--- src/rtl/tri_link_pkg.sv ---
// Shared definitions for the triangle serial link: frame geometry and the
// transmitter state encoding, common to the sender and the deserializer.
package tri_link_pkg;

  localparam int unsigned TRI_BITS  = 144;
  localparam int unsigned TRI_CNT_W = 8;

  typedef enum logic [1:0] {
    IDLE,
    LOAD,
    SHIFT,
    GAP
  } tx_state_e;

endpackage

--- src/rtl/piso_tx_if.sv ---
// Parallel-side valid/ready handshake between the triangle packer (master)
// and the serial transmitter (slave).
interface piso_tx_if #(
  parameter int unsigned WIDTH = tri_link_pkg::TRI_BITS
) ();

  logic [WIDTH-1:0] in_data;
  logic             in_valid;
  logic             in_ready;

  modport master (output in_data, output in_valid, input in_ready);
  modport slave  (input in_data, input in_valid, output in_ready);

endinterface

--- src/rtl/piso_tx.sv ---
// Parallel-in/serial-out transmitter: sends one WIDTH-bit frame LSB first with
// a bit index, a frame-start strobe before bit 0 and a done pulse on the last bit.
module piso_tx #(
  parameter int unsigned WIDTH = tri_link_pkg::TRI_BITS,
  parameter int unsigned CNT_W = tri_link_pkg::TRI_CNT_W,
  parameter int unsigned GAP   = 1
) (
  input  logic             clk,
  input  logic             rst_n,
  piso_tx_if.slave         up,
  output logic             ser_out,
  output logic [CNT_W-1:0] ser_count,
  output logic             ser_start,
  output logic             tx_done
);
  import tri_link_pkg::*;

  localparam logic [CNT_W-1:0] LAST_BIT = CNT_W'(WIDTH - 1);
  localparam logic [3:0]       GAP_LAST = 4'((GAP == 0) ? 0 : GAP - 1);

  tx_state_e        state_q, state_d;
  logic [WIDTH-1:0] sr_q, sr_d;
  logic [3:0]       gap_q, gap_d;
  logic             out_d, start_d, done_d;
  logic [CNT_W-1:0] cnt_d;

  assign up.in_ready = (state_q == IDLE);

  // Outputs are registered from the next-state decode, so they change on the
  // same edge as the state they belong to; ser_count doubles as the bit counter.
  always_comb begin
    state_d = state_q;
    sr_d    = sr_q;
    gap_d   = gap_q;
    out_d   = 1'b0;
    cnt_d   = '0;
    start_d = 1'b0;
    done_d  = 1'b0;
    unique case (state_q)
      IDLE: begin
        if (up.in_valid) begin
          state_d = LOAD;
          sr_d    = up.in_data;
          start_d = 1'b1;
        end
      end
      LOAD: begin
        state_d = SHIFT;
        out_d   = sr_q[0];
        sr_d    = sr_q >> 1;
        done_d  = (LAST_BIT == '0);
      end
      SHIFT: begin
        if (ser_count == LAST_BIT) begin
          state_d = (GAP == 0) ? IDLE : tri_link_pkg::GAP;
          gap_d   = '0;
        end else begin
          out_d  = sr_q[0];
          sr_d   = sr_q >> 1;
          cnt_d  = ser_count + CNT_W'(1);
          done_d = (ser_count + CNT_W'(1) == LAST_BIT);
        end
      end
      tri_link_pkg::GAP: begin
        if (gap_q == GAP_LAST) begin
          state_d = IDLE;
        end else begin
          gap_d = gap_q + 4'd1;
        end
      end
      default: state_d = IDLE;
    endcase
  end

  always_ff @(posedge clk or negedge rst_n) begin
    if (!rst_n) begin
      state_q   <= IDLE;
      sr_q      <= '0;
      gap_q     <= '0;
      ser_out   <= 1'b0;
      ser_count <= '0;
      ser_start <= 1'b0;
      tx_done   <= 1'b0;
    end else begin
      state_q   <= state_d;
      sr_q      <= sr_d;
      gap_q     <= gap_d;
      ser_out   <= out_d;
      ser_count <= cnt_d;
      ser_start <= start_d;
      tx_done   <= done_d;
    end
  end

endmodule

--- src/flat_wrapper.sv ---
// flat-port wrapper written by rule: the top's interface ports become plain ports
module piso_tx_flat import tri_link_pkg::*;
#(
  parameter int unsigned WIDTH = tri_link_pkg::TRI_BITS,
  parameter int unsigned CNT_W = tri_link_pkg::TRI_CNT_W,
  parameter int unsigned GAP   = 1
)
  (clk, rst_n, ser_out, ser_count, ser_start, tx_done, up_in_data, up_in_valid, up_in_ready);
  piso_tx_if #(.WIDTH(WIDTH)) up_i ();
  input  logic clk;
  input  logic rst_n;
  output logic ser_out;
  output logic [CNT_W-1:0] ser_count;
  output logic ser_start;
  output logic tx_done;
  input wire logic [$bits(up_i.in_data)-1:0] up_in_data;
  input wire logic [$bits(up_i.in_valid)-1:0] up_in_valid;
  output wire logic [$bits(up_i.in_ready)-1:0] up_in_ready;
  assign up_i.in_data = up_in_data;
  assign up_i.in_valid = up_in_valid;
  assign up_in_ready = up_i.in_ready;
  piso_tx #(.WIDTH(WIDTH), .CNT_W(CNT_W), .GAP(GAP)) u_core (.clk(clk), .rst_n(rst_n), .up(up_i), .ser_out(ser_out), .ser_count(ser_count), .ser_start(ser_start), .tx_done(tx_done));
endmodule
--- config.mk ---
export PLATFORM = ihp-sg13g2
export DESIGN_NAME = piso_tx_flat
export DESIGN_NICKNAME = d
export VERILOG_FILES = /design/src/rtl/tri_link_pkg.sv /design/src/rtl/piso_tx_if.sv /design/src/rtl/piso_tx.sv /design/src/flat_wrapper.sv
export SDC_FILE = /design/constraint.sdc
export NUM_CORES = 1
export LEC_CHECK = 0
export BUFFER_PORTS_ARGS = -buffer_cell sg13g2_buf_2
export CAP_MARGIN = 0
export CORE_MARGIN = 20
export CORE_UTILIZATION = 30
export CTS_CLUSTER_DIAMETER = 150
export DETAILED_ROUTE_END_ITERATION = 8
export PLACE_DENSITY = 0.53
export SYNTH_ARGS = -nofsm -noshare
export SYNTH_HDL_FRONTEND = slang
export SYNTH_SLANG_ARGS = --single-unit
--- constraint.sdc ---
create_clock -name clk -period 1.2 [get_ports clk]
set_clock_uncertainty 0.05 [all_clocks]
set_input_delay 0.06 -clock clk [delete_from_list [all_inputs] [get_ports clk]]
set_output_delay 0.06 -clock clk [all_outputs]
set_load 0.01 [all_outputs]
---- After elaboration in Yosys (flattened, before gate mapping) ----
Index checks and enable logic that the tools add are counted.
Widths: inputs -> output; s select.
cells by class
  bitwise gates (word level) .............. 0
  add/subtract/negate cells ............... 2
  shift-type cells ........................ 0
  equal/unequal tests ..................... 10
  multiplexer cells ....................... 18
  reductions and logical operators ........ 7
  div/mod/pow operators ................... 0
  $lt $le $gt $ge ......................... 0
  $mul .................................... 0
operator list
  kind                 count
  $pmux 144 s3         1
  $mux 144             2
  $eq 8x8->1 const B   2
  $mux 8               2
  $reduce_and 3->1     3
  $add 8x1->8 const B  1
  $mux 4               2
  $pmux 2 s4           1
  $pmux 4 s2           1
  $mux 2               3
  $ne 2x2->1 const B   3
  $mux 1               5
  $add 4x1->4 const B  1
  $eq 2x2->1 const B   2
  $logic_not 4->1      1
  $ne 2x1->1 const B   2
  $reduce_bool 3->1    1
  $eq 2x1->1 const B   1
  $logic_not 2->1      1
  $pmux 1 s2           1
  $reduce_bool 2->1    1
word-level totals
  logic and storage cells ................. 44
  RAM bits ................................ 0
  input port bits ......................... 147
  memories kept ........................... 0
  bits in latches ......................... 0
  ROM bits ................................ 0
  register bits ........................... 161
  output and inout port bits .............. 12

---- Logic depth before layout (Yosys ltp) ----
Gate-level depths: netlist of run 1.
  depth after elaboration ................. 4
  depth in mapped cells ................... 9
  depth with buffers taken out ............ 4

---- Worst setup path after synthesis of run 1 ----
Ideal clock, no wire load.
  kind .................................... register -> register
  start point ............................. register u_core.ser_count[1]
  end point ............................... register u_core.sr_q[30]
  stages on the path, launching flop included .. 10
  buffers on the path ..................... 5
  required time ........................... 1012 ps
  slack ................................... -98 ps
  clock period less this slack ............ 1298 ps
  arrival time ............................ 1110 ps
  cells stage by stage .................... dfrbpq_1 -> buf_8 -> nand4_1 -> buf_4 -> nor4_2 -> nor2_2 -> buf_8 -> buf_16 -> buf_16 -> a221oi_1
between the ends
  cells in the longest elaborated chain, start to end .. 3
ends and longest elaborated chain
  what                               line           RTL
  start, declared                    piso_tx.sv:12  output logic [CNT_W-1:0] ser_count,
  start signal, assigned             piso_tx.sv:89  ser_count <= cnt_d;
  $eq 8x8->1                         piso_tx.sv:54  if (ser_count == LAST_BIT) begin
  $ne 2x2->1 (no source line)        -
  $reduce_and 3->1 (no source line)  -
  end signal, assigned               piso_tx.sv:86  sr_q <= sr_d;
  end, declared                      piso_tx.sv:22  logic [WIDTH-1:0] sr_q, sr_d;
Every way passes these cells.
A chain may end at the register's enable or synchronous reset.

---- Final worst setup path of run 1 ----
  start point ............................. register u_core.ser_count[0]
  end point ............................... register u_core.sr_q[3]
The elaborated chain is that of the path after synthesis.

==> results of run 1 <==
-- metal layers --
layer | vias up | part of all wire, % | routed length [um] | track usage, %
Metal4 | 0 | 1.5 | 603 | 0.0852
Metal5 | - | 0 | 0 | 0
Metal2 | 4062 | 53 | 21200 | 16.6
Metal3 | 123 | 45 | 18200 | 11.5
Metal1 | 4876 | - | - | -
-- cell usage in the layout, fill, tap and decap left out, drive strengths merged, types with 3 or more instances in the layout --
cell / n
dlygate4sd3: 146
buf: 448
a22oi: 143
a21oi: 9
nor2: 296
a221oi: 143
and2: 3
inv: 150
nand3: 5
a21o: 5
or3: 3
nor4: 3
xor2: 5
nand2: 7
nand4: 3
dfrbpq: 161
nand2b: 5
-- final cells by class --
type / instances / area share, %
Clock buffer: 51 / 6.24
Clock inverter: 1 / 0.0224
Inverter: 149 / 3.33
Multi-Input combinational cell: 641 / 26.5
Sequential cell: 161 / 32.4
Timing Repair Buffer: 543 / 31.5
-- report_power, final --
| part | switching [mW] | total, mW | internal [mW] |
|---|---|---|---|
| clock network | 1.78 | 5.75 | 3.97 |
| registers | 0.0213 | 7.19 | 7.17 |
| logic | 0.415 | 0.984 | 0.568 |
-- state kept, by name, summed over array words and instances, names as in the netlist --
signal,cells
u_core.state_q,2
u_core.ser_count,8
u_core.ser_out,1
u_core.gap_q,4
u_core.sr_q,144
u_core.tx_done,1
u_core.ser_start,1
-- per-stage QoR --
stage | setup slack (ps) | setup TNS, ps | hold WS [ps]
after CTS | -149 | -15360 | 249
after global routing | -216 | -24810 | 263
after floorplan | -39.9 | -2800 | 107
final | -132 | -12750 | 267
after global placement | -103 | -9540 | 243
after detailed placement | -258 | -13730 | 246
-- critical path, delay by kind of cell, from the launching register on --
kind            cells  cell delay (ps)
buf+inv             4              410
simple gates        2              360
compound gates      2              200
flops               1              180
-- what timing repair did --
item                                   4_1_cts  5_1_grt
setup buffers                               11        5
endpoints found under the hold margin      146        0
setup endpoints to repair                  144      145
pin swaps                                  107       34
gates cloned                                 0        0
hold buffers                               146        0
resized for setup                           72       27
-- how the worst min path moves through the flow --
stage | from | endpoint | slack [ps] | cells after the start
after floorplan | rst_n | u_core.gap_q[0] | 110 | 0
after global placement | u_core.ser_out | ser_out | 240 | 1
after detailed placement | u_core.ser_out | ser_out | 250 | 1
after CTS | up_in_data[143] | u_core.sr_q[143] | 250 | 4
after global routing | up_in_data[143] | u_core.sr_q[143] | 260 | 4
final | u_core.sr_q[143] | u_core.sr_q[143] | 270 | 1
-- kinds of logic (layout without fill, tap and decap cells) --
kind of cell | Yosys count | after routing | synth area share, %
AO/OA/AOI/OAI | 301 | 301 | 23.0
XOR/XNOR | 6 | 6 | 0.529
flip-flops | 161 | 161 | 47.9
multiplexers | 2 | 2 | 0.220
AND/OR/NAND/NOR | 332 | 332 | 15.3
buffers and inverters | 257 | 744 | 13.1
==> flow_results.xml, run 1 <==
<?xml version="1.0" encoding="UTF-8"?>
<metrics>
  <group name="timing">
    <metric name="drv_fanout" unit="">1</metric>
    <metric name="slew_headroom" unit="%">90.8</metric>
    <metric name="setup_viol" unit="">142</metric>
    <metric name="maxSlewViolCount" unit="">0</metric>
    <metric name="hold_violations" unit="">0</metric>
    <metric name="post-route-worst-setup-slack" unit="ps">-132</metric>
    <metric name="tightestPinTransition" unit="ps">231</metric>
    <metric name="timing.final.crit_share" unit="%">111</metric>
    <metric name="fmax" unit="MHz">751</metric>
    <metric name="rsz0062_at_grt" unit="">yes</metric>
    <metric name="fin_crit" unit="ps">1330</metric>
  </group>
  <group name="critical_path">
    <metric name="critPathKind" unit="">flop to flop</metric>
    <metric name="end_kind" unit="">flop</metric>
    <metric name="worst_path_largest_cell_delay" unit="ps">240</metric>
    <metric name="cp-start-kind" unit="">flop</metric>
    <metric name="worst_r2r_endpoint" unit="">u_core.sr_q[3]</metric>
    <metric name="worst_setup_path_startpoint" unit="">u_core.ser_count[0]</metric>
    <metric name="r2r.worst_path.cells" unit="">8</metric>
    <metric name="reg2reg_from" unit="">u_core.ser_count[0]</metric>
    <metric name="crit_end" unit="">u_core.sr_q[3]</metric>
    <metric name="timing.critical_path.arrival" unit="ps">1510</metric>
    <metric name="cell_with_the_most_instances_on_the_worst_path" unit="">sg13g2_buf_8</metric>
    <metric name="critPathSlowestCell" unit="">sg13g2_or4_1</metric>
    <metric name="critical_path.cell_chain" unit="">nand4_1 &gt; buf_1 &gt; or4_1 &gt; a21oi_2 &gt; buf_8 &gt; buf_2 &gt; buf_8 &gt; a221oi_1</metric>
    <metric name="worst-r2r-setup-slack" unit="ps">-130</metric>
    <metric name="worst-path-max-fanout" unit="">8</metric>
    <metric name="data_required_critical_path" unit="ps">1380</metric>
  </group>
  <group name="synthesis">
    <metric name="ys_warn_count" unit="">1</metric>
    <metric name="synthesis.area_per_instance" unit="um2">15.6</metric>
    <metric name="synth_cell_area" unit="mm2">0.0165</metric>
    <metric name="synth_most_common_cell" unit="">sg13g2_nor2_1</metric>
    <metric name="seq_area_frac_synth" unit="%">47.9</metric>
    <metric name="yosys_register_bits" unit="">161</metric>
    <metric name="post_synthesis_cell_type_with_the_largest_combined_area" unit="">sg13g2_dfrbpq_1</metric>
    <metric name="post_synth_num_cell_types" unit="">31</metric>
    <metric name="ys_dominant_reg_cell" unit="">sg13g2_dfrbpq_1</metric>
    <metric name="netlist_top_cells_count" unit="">295 x sg13g2_nor2_1, 161 x sg13g2_dfrbpq_1, 149 x sg13g2_inv_1, 143 x sg13g2_a221oi_1, 143 x sg13g2_a22oi_1</metric>
    <metric name="syn_nets" unit="">1206</metric>
    <metric name="synthesized_instance_count" unit="">1059</metric>
    <metric name="synthDominantCellAreaShare" unit="%">47.9</metric>
    <metric name="synth_top_cells_by_area" unit="">sg13g2_dfrbpq_1 48%, sg13g2_nor2_1 13%, sg13g2_a221oi_1 13%</metric>
  </group>
  <group name="routing">
    <metric name="num_vias" unit="">9061</metric>
    <metric name="drt_first_pass_iters" unit="">4</metric>
    <metric name="detailedRoute.firstIterationViolations" unit="">454</metric>
    <metric name="routed_wl" unit="mm">40.0</metric>
    <metric name="antenna_violating_nets_post_route" unit="">0</metric>
    <metric name="wire_per_inst" unit="um">25.9</metric>
    <metric name="drc" unit="">0</metric>
    <metric name="avgViaCountPerCell" unit="">5.86</metric>
  </group>
  <group name="global_routing">
    <metric name="gr-total-overflow" unit="">0</metric>
    <metric name="globalRouteTotalUtil" unit="%">6.91</metric>
    <metric name="number_of_global_route_vias_before_repair" unit="">9665</metric>
    <metric name="initial_antenna_violation_count" unit="">0</metric>
    <metric name="largest_net_degree_at_the_start_of_global_routing" unit="">17</metric>
    <metric name="wire_length_of_the_first_global_routing_pass" unit="mm">62.8</metric>
  </group>
  <group name="floorplan">
    <metric name="die_height" unit="um">274</metric>
    <metric name="io_pins" unit="">159</metric>
    <metric name="tapcell.inserted" unit="">0</metric>
    <metric name="core" unit="mm2">0.0539</metric>
    <metric name="design.die.area" unit="mm2">0.0753</metric>
    <metric name="floorplan.rows" unit="">61</metric>
    <metric name="floorplan.die.width" unit="um">274</metric>
    <metric name="initial_core_util" unit="%">30.6</metric>
  </group>
  <group name="finish">
    <metric name="post-route-cell-area" unit="mm2">0.0243</metric>
    <metric name="nNetsFinal" unit="">1692</metric>
    <metric name="flow.area_growth_from_synthesis" unit="%">47.7</metric>
    <metric name="fin_cells" unit="">1546</metric>
    <metric name="utilization" unit="%">45.2</metric>
    <metric name="post_route_cells_drive_above_1_share" unit="%">21.8</metric>
    <metric name="antenna_diode_count" unit="">0</metric>
    <metric name="register_area" unit="mm2">0.00789</metric>
    <metric name="multi_input_area" unit="mm2">0.00644</metric>
    <metric name="final.fill_count" unit="">3130</metric>
  </group>
  <group name="place">
    <metric name="detailedPlacementHpwl" unit="mm">29.4</metric>
    <metric name="dp_cells" unit="">1333</metric>
    <metric name="gp_routability_congestion" unit="">0.549</metric>
    <metric name="port_buffers" unit="">158</metric>
    <metric name="total_cell_area_at_the_placement_stage" unit="mm2">0.0191</metric>
  </group>
  <group name="clocking">
    <metric name="cts_clock_pin_slew_for_the_worst_setup_and_hold_paths" unit="ps">30</metric>
    <metric name="clk-insertion-delay-late" unit="ps">370</metric>
    <metric name="clock_sinks" unit="">161</metric>
    <metric name="cts-htree-levels" unit="">5</metric>
    <metric name="cts.path.max_buffers" unit="">3</metric>
    <metric name="cts_made_buffers" unit="">49</metric>
    <metric name="cts_tree" unit="">built</metric>
    <metric name="clk_root_buffer_cell" unit="">sg13g2_buf_8</metric>
  </group>
  <group name="power">
    <metric name="totalPowerFinal" unit="mW">13.9</metric>
    <metric name="power_per_unit_of_standard_cell_area" unit="mW/mm2">572</metric>
    <metric name="vdd_drop_max" unit="V">0.0231</metric>
    <metric name="leakage" unit="nW">2080</metric>
  </group>
  <group name="run">
    <metric name="cap_viol_max_count" unit="">0</metric>
  </group>
  <group name="status">
    <metric name="run_status" unit="">finished with violations</metric>
    <metric name="violations_in_the_final_reports" unit="">max-fanout violations, negative setup slack</metric>
  </group>
  <group name="hold_path">
    <metric name="min_path_type" unit="">flop to flop</metric>
  </group>
</metrics>
(Power assumes the default switching activity.)
==> inputs of run 2 (changes only) <==
--- a/config.mk
+++ b/config.mk
@@ -12,6 +12,7 @@
 export CTS_CLUSTER_DIAMETER = 150
 export DETAILED_ROUTE_END_ITERATION = 8
 export PLACE_DENSITY = 0.53
+export REMOVE_ABC_BUFFERS = 1
 export SYNTH_ARGS = -nofsm -noshare
 export SYNTH_HDL_FRONTEND = slang
 export SYNTH_SLANG_ARGS = --single-unit
==> flow_results.xml, run 2 (synthesized netlist as in run 1, its figures left out) <==
<?xml version="1.0" encoding="UTF-8"?>
<metrics>
  <group name="power">
    <metric name="totalPowerFinal" unit="mW">13.9</metric>
    <metric name="vdd_drop_max" unit="V">0.00865</metric>
    <metric name="power_per_unit_of_standard_cell_area" unit="mW/mm2">575</metric>
    <metric name="leakage" unit="nW">2080</metric>
  </group>
  <group name="global_routing">
    <metric name="grt.metal2_usage" unit="%">17.2</metric>
    <metric name="wire_length_of_the_first_global_routing_pass" unit="mm">64.5</metric>
    <metric name="number_of_global_route_vias_before_repair" unit="">9738</metric>
    <metric name="largest_net_degree_at_the_start_of_global_routing" unit="">17</metric>
    <metric name="grt.metal3_usage" unit="%">11.9</metric>
    <metric name="initial_antenna_violation_count" unit="">0</metric>
    <metric name="grt.busiest_layer" unit="">Metal2</metric>
    <metric name="grt.metal4_usage" unit="%">0.0170</metric>
    <metric name="gr-total-overflow" unit="">0</metric>
    <metric name="globalRouteTotalUtil" unit="%">7.14</metric>
  </group>
  <group name="timing">
    <metric name="slew_headroom" unit="%">90.8</metric>
    <metric name="fin_crit" unit="ps">1320</metric>
    <metric name="tightestPinTransition" unit="ps">231</metric>
    <metric name="fmax" unit="MHz">755</metric>
    <metric name="hold_violations" unit="">0</metric>
    <metric name="timing.final.crit_share" unit="%">110</metric>
    <metric name="hold_ws" unit="ps">247</metric>
    <metric name="maxSlewViolCount" unit="">0</metric>
    <metric name="rsz0062_at_grt" unit="">yes</metric>
    <metric name="drv_fanout" unit="">1</metric>
    <metric name="setup_viol" unit="">144</metric>
    <metric name="post-route-worst-setup-slack" unit="ps">-125</metric>
  </group>
  <group name="hold_path">
    <metric name="min_path_type" unit="">input pin to flop</metric>
  </group>
  <group name="critical_path">
    <metric name="data_required_critical_path" unit="ps">1370</metric>
    <metric name="worst-r2r-setup-slack" unit="ps">-120</metric>
    <metric name="path_depth" unit="">8</metric>
    <metric name="crit_end" unit="">u_core.sr_q[17]</metric>
    <metric name="end_kind" unit="">flop</metric>
    <metric name="r2r.worst_path.cells" unit="">8</metric>
    <metric name="cp-start-kind" unit="">flop</metric>
    <metric name="critical_path.cell_chain" unit="">nand4_1 &gt; buf_2 &gt; nor4_2 &gt; nor2_2 &gt; buf_8 &gt; buf_8 &gt; buf_8 &gt; a221oi_1</metric>
    <metric name="critical_path.n_buffers_inverters" unit="">4</metric>
    <metric name="worst-path-max-fanout" unit="">7</metric>
    <metric name="worst_path_largest_cell_delay" unit="ps">180</metric>
    <metric name="reg2reg_from" unit="">u_core.ser_count[3]</metric>
    <metric name="worst_r2r_endpoint" unit="">u_core.sr_q[17]</metric>
    <metric name="worst_setup_path_startpoint" unit="">u_core.ser_count[3]</metric>
    <metric name="critPathKind" unit="">flop to flop</metric>
    <metric name="critPathSlowestCell" unit="">sg13g2_dfrbpq_1</metric>
    <metric name="cpLargestDelayFamily" unit="">simple AND/OR/NAND/NOR gates</metric>
    <metric name="timing.critical_path.arrival" unit="ps">1490</metric>
    <metric name="cell_with_the_most_instances_on_the_worst_path" unit="">sg13g2_buf_8</metric>
  </group>
  <group name="place">
    <metric name="gp_routability_congestion" unit="">0.539</metric>
    <metric name="port_buffers" unit="">158</metric>
    <metric name="total_cell_area_at_the_placement_stage" unit="mm2">0.0193</metric>
    <metric name="detailedPlacementHpwl" unit="mm">30.7</metric>
  </group>
  <group name="clocking">
    <metric name="cts_tree" unit="">built</metric>
    <metric name="cts_made_buffers" unit="">49</metric>
    <metric name="clock_sinks" unit="">161</metric>
    <metric name="cts-htree-levels" unit="">5</metric>
    <metric name="cts_clock_pin_slew_for_the_worst_setup_and_hold_paths" unit="ps">30</metric>
    <metric name="clk-insertion-delay-late" unit="ps">370</metric>
    <metric name="clk_root_buffer_cell" unit="">sg13g2_buf_8</metric>
    <metric name="cts.path.max_buffers" unit="">3</metric>
  </group>
  <group name="routing">
    <metric name="detailedRoute.firstIterationViolations" unit="">506</metric>
    <metric name="drt_first_pass_iters" unit="">5</metric>
    <metric name="antenna_violating_nets_post_route" unit="">0</metric>
    <metric name="wire_per_inst" unit="um">26.6</metric>
    <metric name="drc" unit="">0</metric>
    <metric name="num_vias" unit="">9167</metric>
    <metric name="avgViaCountPerCell" unit="">5.91</metric>
    <metric name="routed_wl" unit="mm">41.2</metric>
  </group>
  <group name="finish">
    <metric name="layout.cells.most_common" unit="">sg13g2_nor2_1</metric>
    <metric name="largest_register_ffs" unit="">144</metric>
    <metric name="flow.area_growth_from_synthesis" unit="%">46.8</metric>
    <metric name="utilization" unit="%">44.9</metric>
    <metric name="antenna_diode_count" unit="">0</metric>
    <metric name="most-common-layout-cells" unit="">295 x sg13g2_nor2_1, 193 x sg13g2_buf_2, 161 x sg13g2_dfrbpq_1, 150 x sg13g2_inv_1, 146 x sg13g2_dlygate4sd3_1</metric>
    <metric name="nNetsFinal" unit="">1698</metric>
    <metric name="post-route-cell-area" unit="mm2">0.0242</metric>
    <metric name="reg.largest.list" unit="">u_core.sr_q (144), u_core.ser_count (8), u_core.gap_q (4)</metric>
    <metric name="post_route_cells_drive_above_1_share" unit="%">21.1</metric>
    <metric name="top_register" unit="">u_core.sr_q</metric>
  </group>
  <group name="floorplan">
    <metric name="io_pins" unit="">159</metric>
    <metric name="core" unit="mm2">0.0539</metric>
    <metric name="initial_core_util" unit="%">30.6</metric>
    <metric name="floorplan.die.width" unit="um">274</metric>
    <metric name="die_height" unit="um">274</metric>
    <metric name="tapcell.inserted" unit="">0</metric>
    <metric name="floorplan.rows" unit="">61</metric>
    <metric name="design.die.area" unit="mm2">0.0753</metric>
  </group>
  <group name="status">
    <metric name="run_status" unit="">finished with violations</metric>
    <metric name="violations_in_the_final_reports" unit="">max-fanout violations, negative setup slack</metric>
  </group>
  <group name="run">
    <metric name="cap_viol_max_count" unit="">0</metric>
  </group>
</metrics>
## run 2: how the worst min path moves through the flow
stage | from | to | slack [ps] | cells after the start
after floorplan | rst_n | u_core.gap_q[0] | 110 | 0
after global placement | up_in_data[143] | u_core.sr_q[143] | 240 | 3
after detailed placement | up_in_data[143] | u_core.sr_q[143] | 240 | 3
after CTS | up_in_data[143] | u_core.sr_q[143] | 220 | 4
after global routing | up_in_data[143] | u_core.sr_q[143] | 230 | 4
final | up_in_data[143] | u_core.sr_q[143] | 250 | 4
## run 2: power by group
group          switching [mW]  internal, mW
clock                    1.80          3.95
combinational           0.412         0.564
sequential             0.0221          7.17
## run 2: what timing repair did
action	CTS	global route
setup endpoints to repair	144	148
cloned	0	0
hold buffers	146	0
hold endpoints to repair	146	0
gates resized for setup	53	22
setup buffers	8	5
pin swaps	51	83
## run 2: final cells by class
class | count | area, um2
timing repair buffer | 549 | 7550
clock inverter | 1 | 5.44
sequential | 161 | 7890
clock buffer | 49 | 1500
fill | 3160 | 29700
multi-input combinational | 641 | 6430
inverter | 149 | 811
## run 2: worst register-to-register path, stage by stage, from the launching register on
cell and delay [ps]:
sg13g2_dfrbpq_1 180, sg13g2_nand4_1 140, sg13g2_buf_2 120, sg13g2_nor4_2 160, sg13g2_nor2_2 110, sg13g2_buf_8 110, sg13g2_buf_8 90, sg13g2_buf_8 80
sg13g2_a221oi_1 150
## run 2: through the flow
stage / setup WS [ps] / cells / setup TNS (ps)
final: -125 / 1550 / -11180
after global routing: -223 / 1550 / -24270
after CTS: -92.9 / 1547 / -7550
after detailed placement: -261 / 1343 / -14530
after global placement: -97.0 / 1341 / -10150
after floorplan: -3750 / 951 / -577310
## run 2: per-layer routing
metal	up-vias	wire length, um
Metal2	4144	21200
Metal5	-	0
Metal4	0	926
Metal1	4872	-
Metal3	151	19000
==> inputs of run 3 (changes only) <==
--- a/config.mk
+++ b/config.mk
@@ -13,6 +13,7 @@
 export DETAILED_ROUTE_END_ITERATION = 8
 export PLACE_DENSITY = 0.53
 export REMOVE_ABC_BUFFERS = 1
+export SKIP_CTS_REPAIR_TIMING = 1
 export SYNTH_ARGS = -nofsm -noshare
 export SYNTH_HDL_FRONTEND = slang
 export SYNTH_SLANG_ARGS = --single-unit
==> flow_results.xml, run 3 (synthesized netlist as in run 1, its figures left out) <==
<?xml version="1.0" encoding="UTF-8"?>
<metrics>
  <group name="routing">
    <metric name="avgViaCountPerCell" unit="">5.94</metric>
    <metric name="antenna_violating_nets_post_route" unit="">0</metric>
    <metric name="detailedRoute.firstIterationViolations" unit="">534</metric>
    <metric name="num_vias" unit="">9166</metric>
    <metric name="routed_wl" unit="mm">40.7</metric>
    <metric name="drc" unit="">0</metric>
    <metric name="drt_first_pass_iters" unit="">5</metric>
    <metric name="wire_per_inst" unit="um">26.4</metric>
  </group>
  <group name="power">
    <metric name="p_seq_share" unit="%">51.7</metric>
    <metric name="internal_pwr_total" unit="mW">11.7</metric>
    <metric name="netSwitchingPower" unit="mW">2.24</metric>
    <metric name="power_frac_clock" unit="%">41.4</metric>
    <metric name="comb_power_share" unit="%">6.9</metric>
    <metric name="power_per_unit_of_standard_cell_area" unit="mW/mm2">585</metric>
    <metric name="leakage" unit="nW">2100</metric>
    <metric name="vdd_drop_max" unit="V">0.00861</metric>
    <metric name="switching_portion_of_total_power" unit="%">16.1</metric>
  </group>
  <group name="critical_path">
    <metric name="path_depth" unit="">7</metric>
    <metric name="end_kind" unit="">flop</metric>
    <metric name="data_required_critical_path" unit="ps">1390</metric>
    <metric name="cp-start-kind" unit="">flop</metric>
    <metric name="cpLargestDelayFamily" unit="">simple AND/OR/NAND/NOR gates</metric>
    <metric name="critical_path.cell_chain" unit="">nand4_1 &gt; or4_1 &gt; a21oi_2 &gt; buf_8 &gt; buf_8 &gt; buf_2 &gt; a221oi_1</metric>
    <metric name="critPathKind" unit="">flop to flop</metric>
    <metric name="worst_path_largest_cell_delay" unit="ps">240</metric>
    <metric name="cell_with_the_most_instances_on_the_worst_path" unit="">sg13g2_buf_8</metric>
    <metric name="worst-path-max-fanout" unit="">8</metric>
    <metric name="r2r.worst_path.cells" unit="">7</metric>
    <metric name="critPathSlowestCell" unit="">sg13g2_or4_1</metric>
    <metric name="critical_path.n_buffers_inverters" unit="">3</metric>
    <metric name="timing.critical_path.arrival" unit="ps">1470</metric>
  </group>
  <group name="place">
    <metric name="detailedPlacementHpwl" unit="mm">30.7</metric>
    <metric name="gp_routability_congestion" unit="">0.539</metric>
    <metric name="port_buffers" unit="">158</metric>
  </group>
  <group name="finish">
    <metric name="final.fill_count" unit="">3173</metric>
    <metric name="nNetsFinal" unit="">1691</metric>
    <metric name="register_area" unit="mm2">0.00789</metric>
    <metric name="top_register" unit="">u_core.sr_q</metric>
    <metric name="post_route_cells_drive_above_1_share" unit="%">21.3</metric>
    <metric name="reg.largest.list" unit="">u_core.sr_q (144), u_core.ser_count (8), u_core.gap_q (4)</metric>
    <metric name="layout.cells.most_common" unit="">sg13g2_nor2_1</metric>
    <metric name="utilization" unit="%">44.1</metric>
    <metric name="flow.area_growth_from_synthesis" unit="%">44.4</metric>
    <metric name="largest_register_ffs" unit="">144</metric>
    <metric name="antenna_diode_count" unit="">0</metric>
    <metric name="most-common-layout-cells" unit="">295 x sg13g2_nor2_1, 196 x sg13g2_buf_2, 161 x sg13g2_dfrbpq_1, 150 x sg13g2_inv_1</metric>
    <metric name="multi_input_area" unit="mm2">0.00643</metric>
  </group>
  <group name="hold_path">
    <metric name="min_path_type" unit="">input pin to flop</metric>
    <metric name="timing.hold.worst_path_depth" unit="">5</metric>
  </group>
  <group name="timing">
    <metric name="hold_ws" unit="ps">-20.2</metric>
    <metric name="hold_violations" unit="">3</metric>
    <metric name="setup_viol" unit="">140</metric>
    <metric name="slew_headroom" unit="%">90.7</metric>
    <metric name="fin_crit" unit="ps">1280</metric>
    <metric name="timing.final.crit_share" unit="%">107</metric>
    <metric name="drv_fanout" unit="">1</metric>
    <metric name="post-route-worst-setup-slack" unit="ps">-84.5</metric>
    <metric name="tightestPinTransition" unit="ps">233</metric>
    <metric name="fmax" unit="MHz">779</metric>
    <metric name="rsz0062_at_grt" unit="">yes</metric>
    <metric name="maxSlewViolCount" unit="">0</metric>
  </group>
  <group name="global_routing">
    <metric name="gr-total-overflow" unit="">0</metric>
    <metric name="grt.metal4_usage" unit="%">0</metric>
    <metric name="wire_length_of_the_first_global_routing_pass" unit="mm">60.6</metric>
    <metric name="globalRouteTotalUtil" unit="%">6.75</metric>
    <metric name="number_of_global_route_vias_before_repair" unit="">9019</metric>
    <metric name="initial_antenna_violation_count" unit="">0</metric>
    <metric name="grt.metal3_usage" unit="%">11.6</metric>
    <metric name="grt.busiest_layer" unit="">Metal2</metric>
    <metric name="largest_net_degree_at_the_start_of_global_routing" unit="">17</metric>
    <metric name="grt.metal2_usage" unit="%">15.8</metric>
  </group>
  <group name="clocking">
    <metric name="cts.path.max_buffers" unit="">3</metric>
    <metric name="clock_sinks" unit="">161</metric>
    <metric name="cts-htree-levels" unit="">5</metric>
    <metric name="cts_made_buffers" unit="">49</metric>
    <metric name="cts_clock_pin_slew_for_the_worst_setup_and_hold_paths" unit="ps">30</metric>
    <metric name="clk_root_buffer_cell" unit="">sg13g2_buf_8</metric>
    <metric name="cts_tree" unit="">built</metric>
    <metric name="clk-insertion-delay-late" unit="ps">370</metric>
  </group>
  <group name="status">
    <metric name="violations_in_the_final_reports" unit="">negative hold slack, max-fanout violations, negative setup slack</metric>
    <metric name="run_status" unit="">finished with violations</metric>
  </group>
  <group name="floorplan">
    <metric name="io_pins" unit="">159</metric>
    <metric name="tapcell.inserted" unit="">0</metric>
    <metric name="die_height" unit="um">274</metric>
    <metric name="initial_core_util" unit="%">30.6</metric>
    <metric name="floorplan.die.width" unit="um">274</metric>
    <metric name="floorplan.rows" unit="">61</metric>
    <metric name="design.die.area" unit="mm2">0.0753</metric>
    <metric name="core" unit="mm2">0.0539</metric>
  </group>
  <group name="run">
    <metric name="cap_viol_max_count" unit="">0</metric>
  </group>
</metrics>
[run 3: changes by cell type in the layout (fill, tap and decap cells not counted), sizes merged]
cell,change
buf,-3
dlygate4sd3,-4
[run 3: final cells by class]
cell class	count	share of cell area, %
Timing Repair Buffer	542	30.1
Clock inverter	1	0.0229
Inverter	149	3.41
Multi-Input combinational cell	641	27.0
Clock buffer	49	6.32
Sequential cell	161	33.2
[run 3: per-layer routing]
metal | vias to the layer above | share of wire [%] | routed length, um
Metal1 | 4855 | - | -
Metal2 | 4157 | 52 | 21000
Metal3 | 154 | 46 | 18900
Metal4 | 0 | 2.1 | 838
Metal5 | - | 0 | 0
[run 3: metrics by stage]
stage | power [mW] | std cells | instance area, um2 | setup slack [ps] | TNS [ps]
2_1_floorplan | 7.49 | 951 | 15100 | -3750 | -577310
3_3_place_gp | 7.92 | 1341 | 19200 | -97.0 | -10150
3_5_place_dp | 7.93 | 1343 | 19300 | -261 | -14530
4_1_cts | 13.7 | 1393 | 20800 | -263 | -15320
5_1_grt | 14.3 | 1543 | 23800 | -167 | -16330
6_report | 13.9 | 1543 | 23800 | -84.5 | -6250
[run 3: worst min-delay path: stages]
cell and delay [ps]:
sg13g2_buf_2 70, sg13g2_nor2_1 60, sg13g2_a22oi_1 60, sg13g2_nor2_1 60
sg13g2_a221oi_1 50
[run 3: path summary, 6_finish.rpt]
kind,start,end,slack [ps]
setup / recovery,u_core.ser_count[3],u_core.sr_q[120],-80
hold / removal,up_in_data[53],u_core.sr_q[53],-20
setup reg to reg,u_core.ser_count[3],u_core.sr_q[120],-80
hold reg to reg,u_core.sr_q[143],u_core.sr_q[143],260
max in group asynchronous,rst_n,u_core.sr_q[88],340
min in group asynchronous,rst_n,u_core.sr_q[43],330
[run 3: power groups by stage]
stage / combinational, mW / sequential (mW) / clock [mW]
floorplan: 0.248 / 7.24 / 0
global placement: 0.680 / 7.24 / 0
detailed placement: 0.683 / 7.24 / 0
CTS: 0.685 / 7.19 / 5.83
global route: 1.06 / 7.20 / 6.08
finish: 0.965 / 7.19 / 5.76
